$ cat config.mk
export PLATFORM = asap7
export DESIGN_NAME = universal_shift_reg
export DESIGN_NICKNAME = d
export VERILOG_FILES = /design/src/rtl/usr_pkg.sv /design/src/rtl/usr_step.sv /design/src/rtl/universal_shift_reg.sv
export SDC_FILE = /design/constraint.sdc
export NUM_CORES = 1
export LEC_CHECK = 0
export ABC_AREA = 1
export ABC_CLOCK_PERIOD_IN_PS = 280
export BUFFER_PORTS_ARGS = -buffer_cell BUFx4_ASAP7_75t_R
export CAP_MARGIN = 0
export CORE_UTILIZATION = 50
export CORNER = TC
export CTS_CLUSTER_DIAMETER = 15
export CTS_CLUSTER_SIZE = 24
export DETAILED_ROUTE_END_ITERATION = 10
export MAX_ROUTING_LAYER = M5
export PLACE_DENSITY = 0.85
export SLEW_MARGIN = 20
export SYNTH_ARGS = -nofsm -noshare
export SYNTH_HDL_FRONTEND = slang
export SYNTH_HIERARCHICAL = 1
export SYNTH_MINIMUM_KEEP_SIZE = 0
export SYNTH_SLANG_ARGS = --single-unit
$ cat constraint.sdc
# times in ps, capacitances in fF
create_clock -name clk -period 280 [get_ports clk]
set_clock_uncertainty 10 [all_clocks]
set_input_delay 28 -clock clk [delete_from_list [all_inputs] [get_ports clk]]
set_output_delay 28 -clock clk [all_outputs]
set_load 2 [all_outputs]
$ cat src/rtl/usr_pkg.sv
// Shared definitions for the universal shift register: mode and state encodings
// plus the per-mode rule for a single-position step.
package usr_pkg;

  localparam logic [2:0] USR_ROL = 3'd0;
  localparam logic [2:0] USR_ROR = 3'd1;
  localparam logic [2:0] USR_SHL = 3'd2;
  localparam logic [2:0] USR_SHR = 3'd3;
  localparam logic [2:0] USR_ASR = 3'd4;

  typedef enum logic {
    USR_IDLE  = 1'b0,
    USR_SHIFT = 1'b1
  } usr_state_e;

  typedef struct packed {
    logic moved;
    logic left;
    logic in_bit;
    logic out_bit;
  } usr_step_t;

  // Width-independent part of one step: direction, entering bit and exiting bit.
  // Reserved modes report moved=0 so callers hold both data and serial output.
  function automatic usr_step_t usr_step_bits(input logic [2:0] mode, input logic msb,
                                              input logic lsb, input logic fill);
    usr_step_t s;
    s = '{moved: 1'b1, left: 1'b0, in_bit: 1'b0, out_bit: 1'b0};
    case (mode)
      USR_ROL: begin s.left = 1'b1; s.in_bit = msb;  s.out_bit = msb; end
      USR_ROR: begin s.left = 1'b0; s.in_bit = lsb;  s.out_bit = lsb; end
      USR_SHL: begin s.left = 1'b1; s.in_bit = fill; s.out_bit = msb; end
      USR_SHR: begin s.left = 1'b0; s.in_bit = fill; s.out_bit = lsb; end
      USR_ASR: begin s.left = 1'b0; s.in_bit = msb;  s.out_bit = lsb; end
      default: s.moved = 1'b0;
    endcase
    return s;
  endfunction

endpackage

$ cat src/rtl/usr_step.sv
// Combinational single-position shifter; one instance per step of the shift chain.
module usr_step
  import usr_pkg::*;
#(
  parameter int WIDTH = 8
) (
  input  logic [WIDTH-1:0] d_i,
  input  logic [2:0]       mode_i,
  input  logic             fill_i,
  output logic [WIDTH-1:0] d_next_o,
  output logic             bit_out_o,
  output logic             moved_o
);

  usr_step_t s;

  always_comb begin
    s         = usr_step_bits(mode_i, d_i[WIDTH-1], d_i[0], fill_i);
    d_next_o  = d_i;
    if (s.moved) begin
      if (s.left) d_next_o = {d_i[WIDTH-2:0], s.in_bit};
      else        d_next_o = {s.in_bit, d_i[WIDTH-1:1]};
    end
    bit_out_o = s.out_bit;
    moved_o   = s.moved;
  end

endmodule

$ cat src/rtl/universal_shift_reg.sv
// Universal shift/rotate register (ROL/ROR/SHL/SHR/ASR) with start/busy/done handshake.
// Define USR_BARREL_EN to complete each shift in a single cycle through a barrel chain.
module universal_shift_reg
  import usr_pkg::*;
#(
  parameter int WIDTH = 8,
  parameter int AMT_W = $clog2(WIDTH)
) (
  input  logic             clk,
  input  logic             reset_n,
  input  logic             load,
  input  logic [WIDTH-1:0] d_in,
  input  logic             start,
  input  logic [2:0]       mode,
  input  logic [AMT_W-1:0] amount,
  input  logic             ser_in,
  output logic [WIDTH-1:0] d_out,
  output logic             ser_out,
  output logic             busy,
  output logic             done
);

  logic [WIDTH-1:0] data_q, data_d;
  logic             ser_q, ser_d;
  logic             done_q, done_d;

`ifdef USR_BARREL_EN
  logic [WIDTH-1:0] stage_d     [WIDTH-1];
  logic             stage_bit   [WIDTH-1];
  logic             stage_moved [WIDTH-1];
  logic [WIDTH-1:0] barrel_d;
  logic             barrel_bit;

  // Stage g holds the register shifted by g+1 positions, fill taken live from ser_in.
  for (genvar g = 0; g < WIDTH - 1; g++) begin : g_stage
    logic [WIDTH-1:0] stage_in;
    if (g == 0) begin : g_first
      assign stage_in = data_q;
    end else begin : g_next
      assign stage_in = stage_d[g-1];
    end
    usr_step #(.WIDTH(WIDTH)) u_step (
      .d_i      (stage_in),
      .mode_i   (mode),
      .fill_i   (ser_in),
      .d_next_o (stage_d[g]),
      .bit_out_o(stage_bit[g]),
      .moved_o  (stage_moved[g])
    );
  end

  always_comb begin
    barrel_d   = data_q;
    barrel_bit = ser_q;
    for (int k = 1; k < WIDTH; k++) begin
      if (int'(amount) == k) begin
        barrel_d = stage_d[k-1];
        if (stage_moved[k-1]) barrel_bit = stage_bit[k-1];
      end
    end
  end

  always_comb begin
    data_d = data_q;
    ser_d  = ser_q;
    done_d = 1'b0;
    if (load) begin
      data_d = d_in;
    end else if (start) begin
      data_d = barrel_d;
      ser_d  = barrel_bit;
      done_d = 1'b1;
    end
  end

  assign busy = 1'b0;
`else
  usr_state_e       state_q, state_d;
  logic [AMT_W-1:0] cnt_q, cnt_d;
  logic [2:0]       mode_q, mode_d;
  logic             fill_q, fill_d;
  logic [WIDTH-1:0] step_d;
  logic             step_bit, step_moved;

  usr_step #(.WIDTH(WIDTH)) u_step (
    .d_i      (data_q),
    .mode_i   (mode_q),
    .fill_i   (fill_q),
    .d_next_o (step_d),
    .bit_out_o(step_bit),
    .moved_o  (step_moved)
  );

  // Mode and fill are captured at start so the controller may change them mid-shift.
  always_comb begin
    state_d = state_q;
    cnt_d   = cnt_q;
    mode_d  = mode_q;
    fill_d  = fill_q;
    data_d  = data_q;
    ser_d   = ser_q;
    done_d  = 1'b0;
    case (state_q)
      USR_IDLE: begin
        if (load) begin
          data_d = d_in;
        end else if (start) begin
          if (amount == '0) begin
            done_d = 1'b1;
          end else begin
            mode_d  = mode;
            fill_d  = ser_in;
            cnt_d   = amount;
            state_d = USR_SHIFT;
          end
        end
      end
      USR_SHIFT: begin
        if (load) begin
          data_d  = d_in;
          cnt_d   = '0;
          state_d = USR_IDLE;
        end else begin
          data_d = step_d;
          if (step_moved) ser_d = step_bit;
          cnt_d = cnt_q - AMT_W'(1);
          if (cnt_q == AMT_W'(1)) begin
            state_d = USR_IDLE;
            done_d  = 1'b1;
          end
        end
      end
      default: state_d = USR_IDLE;
    endcase
  end

  always_ff @(posedge clk or negedge reset_n) begin
    if (!reset_n) begin
      state_q <= USR_IDLE;
      cnt_q   <= '0;
      mode_q  <= USR_ROL;
      fill_q  <= 1'b0;
    end else begin
      state_q <= state_d;
      cnt_q   <= cnt_d;
      mode_q  <= mode_d;
      fill_q  <= fill_d;
    end
  end

  assign busy = (state_q == USR_SHIFT);
`endif

  always_ff @(posedge clk or negedge reset_n) begin
    if (!reset_n) begin
      data_q <= '0;
      ser_q  <= 1'b0;
      done_q <= 1'b0;
    end else begin
      data_q <= data_d;
      ser_q  <= ser_d;
      done_q <= done_d;
    end
  end

  assign d_out   = data_q;
  assign ser_out = ser_q;
  assign done    = done_q;

endmodule

==> flow_metrics.py, run 1 <==
metrics = {
    "critical_path": {
        "worstReg2RegEnd": "d_out[0]$_DFFE_PN0P_",
        "worstPathCellList": "INVx1, NOR2x2, INVx2, NOR3x1, NOR2x1, AO221x2",
        "worstPathRequired_ps": 302,
        "startpoint_type": "flip-flop",
        "timing_worst_setup_path_type": "reg2reg",
        "r2r.worst_path.cells": 6,
        "critical-path-slowest-cell": "DFFASRHQNx1",
        "cpPeakStageDelay_ps": 65,
        "cp-end-kind": "flip-flop",
        "rr_startpoint": "mode_q[2]$_DFFE_PN0P_",
        "worst-endpoint-arrival_ps": 287,
        "setup.reg_to_reg.worst_slack_ps": 15,
        "path_buf_inv": 2,
        "path_max_fanout": 13,
        "cpLargestDelayFamily": "simple AND/OR/NAND/NOR gates",
    },
    "final_layout": {
        "drive_gt1_frac": 0.3810,
        "fillers": 206,
        "seqCellArea_um2": 6.823,
        "synthToLayoutAreaGrowth_pct": 25.32,
        "finish.utilization": 0.6548,
        "final_net_count": 230,
        "final_cell_count_no_fill": 256,
        "area_used_by_multi_input_combinational_logic_um2": 11.30,
        "n_antenna_cell": 0,
        "final_cell_area_um2": 25.91,
    },
    "status": {
        "status": "complete, no violations",
    },
    "synth": {
        "synth-compound-area-share": 0.2779,
        "sequential_cell_area_fraction_in_the_yosys_report": 0.3300,
        "synth_warnings": 33,
        "post_synth_and_or_nand_nor_area_fraction": 0.2609,
        "postSynthAreaPerCell_um2": 0.1325,
        "synthDistinctLibCells": 25,
        "synth_adder_area_share": 0,
        "synth.cell_area_um2": 20.67,
        "syn_inst": 156,
        "postSynthRegisterBits": 18,
        "parity_gate_share_of_the_synthesized_area_counting_xor_and_xnor_cells": 0.007757,
        "synth_comb_area_leader": "compound AO/OA/AOI/OAI gates",
    },
    "grt": {
        "gr-usage-m4": 0.01801,
        "grt_pass1_vias": 1452,
        "grt_max_degree": 19,
        "gr-usage-m2": 0.1371,
        "grt_first_pass_wirelength_um": 592,
        "most_heavily_used_metal_layer_in_global_routing": "M3",
        "grt_usage": 0.08582,
        "grt.m3_usage": 0.1403,
        "gr_overflow_total": 0,
    },
    "placed_design": {
        "globalplace.congestion": 0.5152,
        "hpwlAfterDp_um": 268,
        "i_o_buffers": 29,
        "placed_cells_incl_taps": 246,
        "place_area_um2": 25.08,
    },
    "power": {
        "powerDensity_mw_per_mm2": 12850,
        "leakage_uw": 0.01759,
        "ir_drop_mv": 4.083,
    },
    "min_path": {
        "worstHoldEndpoint": "cnt_q[2]$_DFFE_PN0P_",
        "min_from": "amount[1]",
        "hold-path-cell-count": 4,
        "min_path_type": "in2reg",
    },
    "clocking": {
        "cts_max_level": 1,
        "cts_root_buffer": "BUFx2",
        "cts.repair_timing.setup_buffer_count": 0,
        "cts_clock_pin_slew_for_the_worst_setup_and_hold_paths_ps": 33,
        "clock_sink_count": 18,
        "tritoncts.num_buffers": 3,
        "clk_latency_ps": 46,
        "cts.repair.resized": 0,
        "cts_tree": "done",
        "clock_tree.buffer_depth": 2,
        "hold_fix_buffer_count_after_cts": 6,
    },
    "detailed_routing": {
        "finalWirelength_um": 334,
        "ant_nets": 0,
        "viasPerCell": 5.809,
        "dr_total_vias": 1487,
        "firstDrtPassIters": 4,
        "drtIter0Drc": 25,
        "drcViolationCount": 0,
        "detail_route.wl_per_cell_um": 1.305,
    },
    "timing": {
        "finalSetupTns_ps": 0,
        "fmax_ghz": 3.771,
        "number_of_max_slew_violations_in_the_final_report": 0,
        "timing_worst_slew_pin_value_ps": 79.50,
        "final.hold.worst_slack_ps": 4.779,
        "final_min_period_over_clock_period": 0.9470,
        "worst_slew_margin_rel": 0.7516,
        "final_period_minus_worst_setup_slack_ps": 265.2,
        "final-setup-viol-count": 0,
        "final_hold_viol_count": 0,
        "unrepaired_setup_endpoints_after_global_routing": "no",
    },
    "floorplanning": {
        "die_y_extent_um": 8.430,
        "die_w_um": 8.430,
        "row_count": 23,
        "design.portCount": 30,
        "die_area_um2": 71.06,
        "core_area_um2": 39.57,
        "starting_density_of_the_core": 0.5225,
    },
    "run": {
        "number_of_max_cap_violations": 0,
    },
}
[logic make-up (layout without fill, tap and decap cells)]
| kind of cell | count (synthesis) | count (layout) |
|---|---|---|
| flip-flops | 18 | 18 |
| XOR/XNOR | 1 | 1 |
| AND/OR/NAND/NOR | 51 | 51 |
| other | 1 | 18 |
| buffers and inverters | 38 | 75 |
| AO/OA/AOI/OAI | 47 | 47 |
[worst register-to-register path, stage delays in order (launching register included)]
cell and delay (ps):
DFFASRHQNx1 65, INVx1 34, NOR2x2 40, INVx2 35
NOR3x1 23, NOR2x1 12, AO221x2 32
[power breakdown]
group,internal (uW),leakage (uW),switching (uW)
Clock,23.0,0.000443,24.6
Combinational,79.8,0.0141,106
Sequential,86.6,0.00304,12.9
[worst max-delay path by stage]
stage,to,slack [ps],depth (start not counted),startpoint
after CTS,d_out[0]$_DFFE_PN0P_,14,6,mode_q[2]$_DFFE_PN0P_
after global routing,d_out[0]$_DFFE_PN0P_,3,6,mode_q[2]$_DFFE_PN0P_
after floorplan,d_out[6]$_DFFE_PN0P_,29,7,mode_q[1]$_DFFE_PN0P_
after global placement,d_out[0]$_DFFE_PN0P_,17,6,mode_q[2]$_DFFE_PN0P_
final,d_out[0]$_DFFE_PN0P_,15,6,mode_q[2]$_DFFE_PN0P_
after detailed placement,d_out[0]$_DFFE_PN0P_,15,6,mode_q[2]$_DFFE_PN0P_
[per-stage QoR]
step | total power, uW | worst slack [ps]
final | 333.0 | 14.83
after global routing | 346.8 | 3.166
after CTS | 334.8 | 13.83
after detailed placement | 287.2 | 15.13
after global placement | 285.4 | 16.58
after floorplan | 259.2 | 28.60
[sequential cells by signal, indices dropped and copies added (netlist names)]
name,cells
fill_q,1
d_out,8
busy,1
cnt_q,3
mode_q,3
done,1
ser_out,1
[synthesized netlist by cell type]
library cell / n / area (um2)
AND2x2: 12 / 1.050
AND3x1: 1 / 0.08748
AO21x1: 6 / 0.5249
AO21x2: 1 / 0.1021
AO221x2: 8 / 1.283
AO22x1: 1 / 0.1312
AOI211x1: 1 / 0.1750
AOI21x1: 7 / 0.8165
AOI22x1: 1 / 0.1458
BUFx12f: 2 / 0.5249
BUFx3: 1 / 0.08748
BUFx6f: 3 / 0.4374
DFFASRHQNx1: 18 / 6.823
INVx1: 28 / 1.225
INVx2: 4 / 0.2333
NAND2x1: 17 / 1.487
NAND2x2: 6 / 0.8748
NAND3x1: 1 / 0.1604
NOR2x1: 5 / 0.4374
NOR2x2: 5 / 0.7290
NOR3x1: 3 / 0.4811
OAI21x1: 22 / 2.566
OR3x1: 1 / 0.08748
TIEHIx1: 1 / 0.04374
XOR2x2: 1 / 0.1604
[metal layers]
| layer | up-vias | routed length [um] |
|---|---|---|
| M4 | 17 | 27 |
| M6 | 0 | 0 |
| M5 | 0 | 11 |
| M1 | 590 | - |
| M2 | 803 | 124 |
| M3 | 77 | 170 |
| M7 | - | 0 |
[placed cells by master, fill, tap and decap left out]
cell         synthesis  routed
AND2x2              12      12
AND3x1               1       1
AO21x1               6       6
AO21x2               1       1
AO221x2              8       8
AO22x1               1       1
AOI211x1             1       1
AOI21x1              7       7
AOI22x1              1       1
BUFx2                0       9
BUFx3                1       3
BUFx4                0      29
BUFx6f               3       1
BUFx8                0       1
DFFASRHQNx1         18      18
INVx1               28      28
INVx2                4       4
NAND2x1             17      17
NAND2x2              6       6
NAND3x1              1       1
NOR2x1               5       5
NOR2x2               5       5
NOR3x1               3       3
OAI21x1             22      22
OR3x1                1       1
TIEHIx1              1      18
XOR2x2               1       1
[cell type report]
cell class              count  area share
clock buffers               4     0.01519
inverters                  32     0.05627
multi-input cells          99      0.4361
flip-flops and latches     18      0.2634
well taps                  46     0.05177
tie cells                  18     0.03039
repair buffers             39      0.1469
(Power assumes the default switching activity.)
==> inputs of run 2 (changes only) <==
--- a/config.mk
+++ b/config.mk
@@ -6,7 +6,7 @@
 export NUM_CORES = 1
 export LEC_CHECK = 0
 export ABC_AREA = 1
-export ABC_CLOCK_PERIOD_IN_PS = 280
+export ABC_CLOCK_PERIOD_IN_PS = 345
 export BUFFER_PORTS_ARGS = -buffer_cell BUFx4_ASAP7_75t_R
 export CAP_MARGIN = 0
 export CORE_UTILIZATION = 50
==> constraint.sdc (replaced) <==
# times in ps, capacitances in fF
create_clock -name clk -period 345 [get_ports clk]
set_clock_uncertainty 10 [all_clocks]
set_input_delay 34.5 -clock clk [delete_from_list [all_inputs] [get_ports clk]]
set_output_delay 34.5 -clock clk [all_outputs]
set_load 2 [all_outputs]
==> flow_metrics.py, run 2 (synthesized netlist as in run 1, its figures left out) <==
metrics = {
    "final_layout": {
        "n_antenna_cell": 0,
        "final_net_count": 226,
        "fillers": 229,
        "synthToLayoutAreaGrowth_pct": 22.50,
        "largest_register_ff_count": 8,
        "final_common_cell": "BUFx4",
        "finish.utilization": 0.6400,
        "drive_gt1_frac": 0.3659,
        "final_cell_area_um2": 25.33,
        "most-common-layout-cells": "29 x BUFx4, 28 x INVx1, 22 x OAI21x1",
    },
    "critical_path": {
        "cpLargestDelayFamily": "simple AND/OR/NAND/NOR gates",
        "timing_worst_setup_path_type": "reg2reg",
        "worstPathCellList": "INVx1, INVx2, NOR2x2, OR3x1, NAND2x1, AND3x1, AO21x2",
        "rr_startpoint": "mode_q[2]$_DFFE_PN0P_",
        "cp-end-kind": "flip-flop",
        "worstPathRequired_ps": 366,
        "startpoint_type": "flip-flop",
        "worst-endpoint-arrival_ps": 310,
        "worstSetupStartpoint": "mode_q[2]$_DFFE_PN0P_",
        "path_max_fanout": 16,
        "critical-path-slowest-cell": "DFFASRHQNx1",
        "path_buf_inv": 2,
        "cpPeakStageDelay_ps": 63,
    },
    "floorplanning": {
        "row_count": 23,
        "starting_density_of_the_core": 0.5225,
        "die_w_um": 8.430,
        "design.portCount": 30,
        "core_area_um2": 39.57,
        "die_y_extent_um": 8.430,
        "die_area_um2": 71.06,
    },
    "clocking": {
        "cts_root_buffer": "BUFx2",
        "tritoncts.num_buffers": 3,
        "clock_tree.buffer_depth": 2,
        "cts.repair.resized": 0,
        "clock_sink_count": 18,
        "cts_tree": "done",
        "clk_latency_ps": 45,
        "cts_clock_pin_slew_for_the_worst_setup_and_hold_paths_ps": 31,
        "cts_max_level": 1,
    },
    "detailed_routing": {
        "drcViolationCount": 0,
        "firstDrtPassIters": 3,
        "dr_total_vias": 1425,
        "ant_nets": 0,
        "drtIter0Drc": 36,
        "detail_route.wl_per_cell_um": 1.355,
        "viasPerCell": 5.677,
        "finalWirelength_um": 340,
    },
    "power": {
        "leakage_uw": 0.01672,
        "powerDensity_mw_per_mm2": 10020,
        "ir_drop_mv": 2.924,
    },
    "timing": {
        "number_of_max_slew_violations_in_the_final_report": 0,
        "timing_worst_slew_pin_value_ps": 108.3,
        "unrepaired_setup_endpoints_after_global_routing": "no",
        "final_hold_viol_count": 0,
        "fmax_ghz": 3.459,
        "final-setup-viol-count": 0,
        "timing.final.ws_setup_ps": 55.90,
        "finalSetupTns_ps": 0,
        "final.hold.worst_slack_ps": 13.98,
        "final_period_minus_worst_setup_slack_ps": 289.1,
        "final_min_period_over_clock_period": 0.8380,
        "worst_slew_margin_rel": 0.6616,
    },
    "placed_design": {
        "i_o_buffers": 29,
        "globalplace.congestion": 0.5266,
        "dp_worst_setup_slack_ps": 58.70,
        "place_area_um2": 24.67,
        "hpwlAfterDp_um": 264.3,
    },
    "grt": {
        "grt_max_degree": 19,
        "gr_overflow_total": 0,
        "grt_first_pass_wirelength_um": 611,
        "grt_usage": 0.08953,
        "grt_pass1_vias": 1392,
    },
    "min_path": {
        "min_from": "amount[1]",
        "min_path_type": "in2reg",
    },
    "status": {
        "status": "complete, no violations",
    },
    "run": {
        "number_of_max_cap_violations": 0,
    },
}
## run 2: worst paths after layout
path                                               to  slack [ps]  depth (start not counted)
worst max-delay path              ser_out$_DFFE_PN0P_          56                          7
worst min-delay path             cnt_q[2]$_DFFE_PN0P_          14                          4
worst max register to register    ser_out$_DFFE_PN0P_          56                          7
worst min register to register   cnt_q[2]$_DFFE_PN0P_          48                          1
max in group asynchronous       mode_q[0]$_DFFE_PN0P_         280                          3
min in group asynchronous        d_out[6]$_DFFE_PN0P_          19                          3
## run 2: cell type report
type / count / area [um2] / share of cell area
Clock buffer: 3 / 0.2187 / 0.008636
Inverter: 32 / 1.458 / 0.05757
Tap cell: 46 / 1.341 / 0.05296
Sequential cell: 18 / 6.823 / 0.2694
Multi-Input combinational cell: 99 / 11.30 / 0.4462
Timing Repair Buffer: 35 / 3.397 / 0.1341
Tie cell: 18 / 0.7873 / 0.03109
## run 2: power by group
group          switching, uW  internal (uW)
Clock                   18.7           9.10
Sequential              11.9           70.3
Combinational           83.4           60.3
Total                    114            140
## run 2: routing by layer
layer | global-route usage | wire length (um)
M2 | 0.1544 | 131
M3 | 0.1348 | 165
M4 | 0.02341 | 27
M5 | 0.02268 | 15
M6 | - | 0
M7 | - | 0
## run 2: metrics by stage
step                total power, uW  instances
floorplan                     210.4        173
global placement              226.2        242
detailed placement            227.2        242
CTS                           255.3        251
global route                  265.6        251
finish                        253.7        251
## run 2: what timing repair did
item | CTS | global route
setup buffers | 0 | 0
setup endpoints to repair | 0 | 0
hold endpoints to repair | 22 | 0
hold buffers | 6 | 0
## run 2: worst reg2reg max path, stage delays in order (launching register included)
cell,delay (ps)
DFFASRHQNx1,63
INVx1,29
INVx2,25
NOR2x2,48
OR3x1,47
NAND2x1,12
AND3x1,25
AO21x2,17
==> inputs of run 3 (changes only) <==
--- a/config.mk
+++ b/config.mk
@@ -6,7 +6,7 @@
 export NUM_CORES = 1
 export LEC_CHECK = 0
 export ABC_AREA = 1
-export ABC_CLOCK_PERIOD_IN_PS = 345
+export ABC_CLOCK_PERIOD_IN_PS = 285
 export BUFFER_PORTS_ARGS = -buffer_cell BUFx4_ASAP7_75t_R
 export CAP_MARGIN = 0
 export CORE_UTILIZATION = 50
==> constraint.sdc (replaced) <==
# times in ps, capacitances in fF
create_clock -name clk -period 285 [get_ports clk]
set_clock_uncertainty 10 [all_clocks]
set_input_delay 28.5 -clock clk [delete_from_list [all_inputs] [get_ports clk]]
set_output_delay 28.5 -clock clk [all_outputs]
set_load 2 [all_outputs]
==> flow_metrics.py, run 3 (synthesized netlist as in run 1, its figures left out) <==
metrics = {
    "status": {
        "status": "complete, no violations",
    },
    "clocking": {
        "tritoncts.num_buffers": 3,
        "cts_max_level": 1,
        "cts_root_buffer": "BUFx2",
        "clock_sink_count": 18,
        "cts.repair.resized": 0,
        "cts.repair_timing.setup_buffer_count": 0,
        "cts_tree": "done",
        "clk_latency_ps": 46,
        "clock_tree.buffer_depth": 2,
        "cts_clock_pin_slew_for_the_worst_setup_and_hold_paths_ps": 32,
        "hold_fix_buffer_count_after_cts": 6,
    },
    "power": {
        "power_switching_share": 0.4302,
        "power_share_of_the_combinational_group": 0.559,
        "netSwitchingPower_uw": 140.5,
        "ir_drop_mv": 4.239,
        "power.internal_uw": 186.1,
        "clock_share_of_power": 0.143,
        "powerDensity_mw_per_mm2": 12610,
        "seq_power_share": 0.299,
        "leakage_uw": 0.01759,
    },
    "min_path": {
        "hold-path-cell-count": 4,
        "min_path_type": "in2reg",
    },
    "timing": {
        "final_period_minus_worst_setup_slack_ps": 266.8,
        "timing_worst_slew_pin_value_ps": 78.41,
        "worst_slew_margin_rel": 0.7550,
        "final.hold.worst_slack_ps": 6.584,
        "final-setup-viol-count": 0,
        "fmax_ghz": 3.748,
        "unrepaired_setup_endpoints_after_global_routing": "no",
        "finalSetupTns_ps": 0,
        "number_of_max_slew_violations_in_the_final_report": 0,
        "final_min_period_over_clock_period": 0.9361,
        "final_hold_viol_count": 0,
    },
    "final_layout": {
        "final_common_cell": "BUFx4",
        "most-common-layout-cells": "29 x BUFx4, 28 x INVx1, 22 x OAI21x1",
        "fillers": 217,
        "largest_register_ff_count": 8,
        "drive_gt1_frac": 0.3810,
        "n_antenna_cell": 0,
        "final_net_count": 230,
        "synthToLayoutAreaGrowth_pct": 25.32,
    },
    "grt": {
        "grt_pass1_vias": 1419,
        "gr_overflow_total": 0,
        "grt_max_degree": 19,
        "grt_usage": 0.08528,
        "grt_first_pass_wirelength_um": 587,
    },
    "placed_design": {
        "i_o_buffers": 29,
        "globalplace.congestion": 0.5155,
        "hpwlAfterDp_um": 267.1,
    },
    "critical_path": {
        "path_max_fanout": 13,
        "r2r.worst_path.cells": 6,
        "cp-end-kind": "flip-flop",
        "worst-endpoint-arrival_ps": 289,
        "worstPathRequired_ps": 307,
        "timing_worst_setup_path_type": "reg2reg",
        "startpoint_type": "flip-flop",
    },
    "floorplanning": {
        "die_w_um": 8.430,
        "die_y_extent_um": 8.430,
        "core_area_um2": 39.57,
        "row_count": 23,
        "starting_density_of_the_core": 0.5225,
        "design.portCount": 30,
        "die_area_um2": 71.06,
    },
    "detailed_routing": {
        "drcViolationCount": 0,
        "drtIter0Drc": 34,
        "firstDrtPassIters": 4,
        "ant_nets": 0,
        "viasPerCell": 5.625,
        "finalWirelength_um": 329,
        "dr_total_vias": 1440,
        "detail_route.wl_per_cell_um": 1.285,
    },
    "run": {
        "number_of_max_cap_violations": 0,
    },
}
-- run 3: cell count changes in the layout (fill, tap and decap cells not counted) --
| cell | before | now |
|---|---|---|
| BUFx8 | 0 | 1 |
| BUFx6f | 0 | 1 |
| BUFx3 | 0 | 3 |
-- run 3: area by class of cell --
cell class,count,area (um2),area share
Multi-Input combinational cell,99,11.30,0.4361
Sequential cell,18,6.823,0.2634
Timing Repair Buffer,39,3.805,0.1469
Inverter,32,1.458,0.05627
Tap cell,46,1.341,0.05177
Tie cell,18,0.7873,0.03039
Clock buffer,4,0.3937,0.01519
-- run 3: routing by layer --
metal	global-route usage	wire length (um)	vias up
M7	-	0	-
M6	-	0	0
M5	0.02268	11	0
M4	0.01981	26	16
M3	0.1343	166	59
M2	0.1415	124	775
M1	-	-	590
-- run 3: through the flow --
step | total power [uW] | cells | worst slack, ps | instance area (um2) | util
6_report | 326.6 | 256 | 18.21 | 25.91 | 0.6548
5_1_grt | 340.3 | 256 | 8.220 | 25.91 | 0.6548
4_1_cts | 328.5 | 256 | 17.72 | 25.91 | 0.6548
3_5_place_dp | 282.1 | 246 | 18.19 | 25.08 | 0.6338
3_3_place_gp | 280.4 | 246 | 21.31 | 25.08 | 0.6338
2_1_floorplan | 254.7 | 173 | 33.60 | 21.42 | -
-- run 3: worst max-delay path, stage by stage, from the launching register on --
cell and delay, ps:
DFFASRHQNx1 65, INVx1 33, NOR2x2 40, INVx2 34, NOR3x1 24, NOR2x1 12
AO221x2 32
-- run 3: worst paths after layout --
path,slack [ps],start,end
setup / recovery,18,mode_q[2]$_DFFE_PN0P_,d_out[0]$_DFFE_PN0P_
hold reg to reg,48,cnt_q[2]$_DFFE_PN0P_,cnt_q[2]$_DFFE_PN0P_
setup reg to reg,18,mode_q[2]$_DFFE_PN0P_,d_out[0]$_DFFE_PN0P_
min in group asynchronous,13,reset_n,d_out[6]$_DFFE_PN0P_
max in group asynchronous,229,reset_n,mode_q[2]$_DFFE_PN0P_
hold / removal,7,amount[1],cnt_q[2]$_DFFE_PN0P_
-- run 3: power groups by stage --
stage / clock (uW) / combinational (uW) / sequential [uW]
CTS: 46.9 / 184 / 97.7
global placement: 0 / 181 / 99.6
global route: 49.1 / 192 / 98.7
detailed placement: 0 / 182 / 99.8
floorplan: 0 / 159 / 95.4
finish: 46.7 / 182 / 97.5
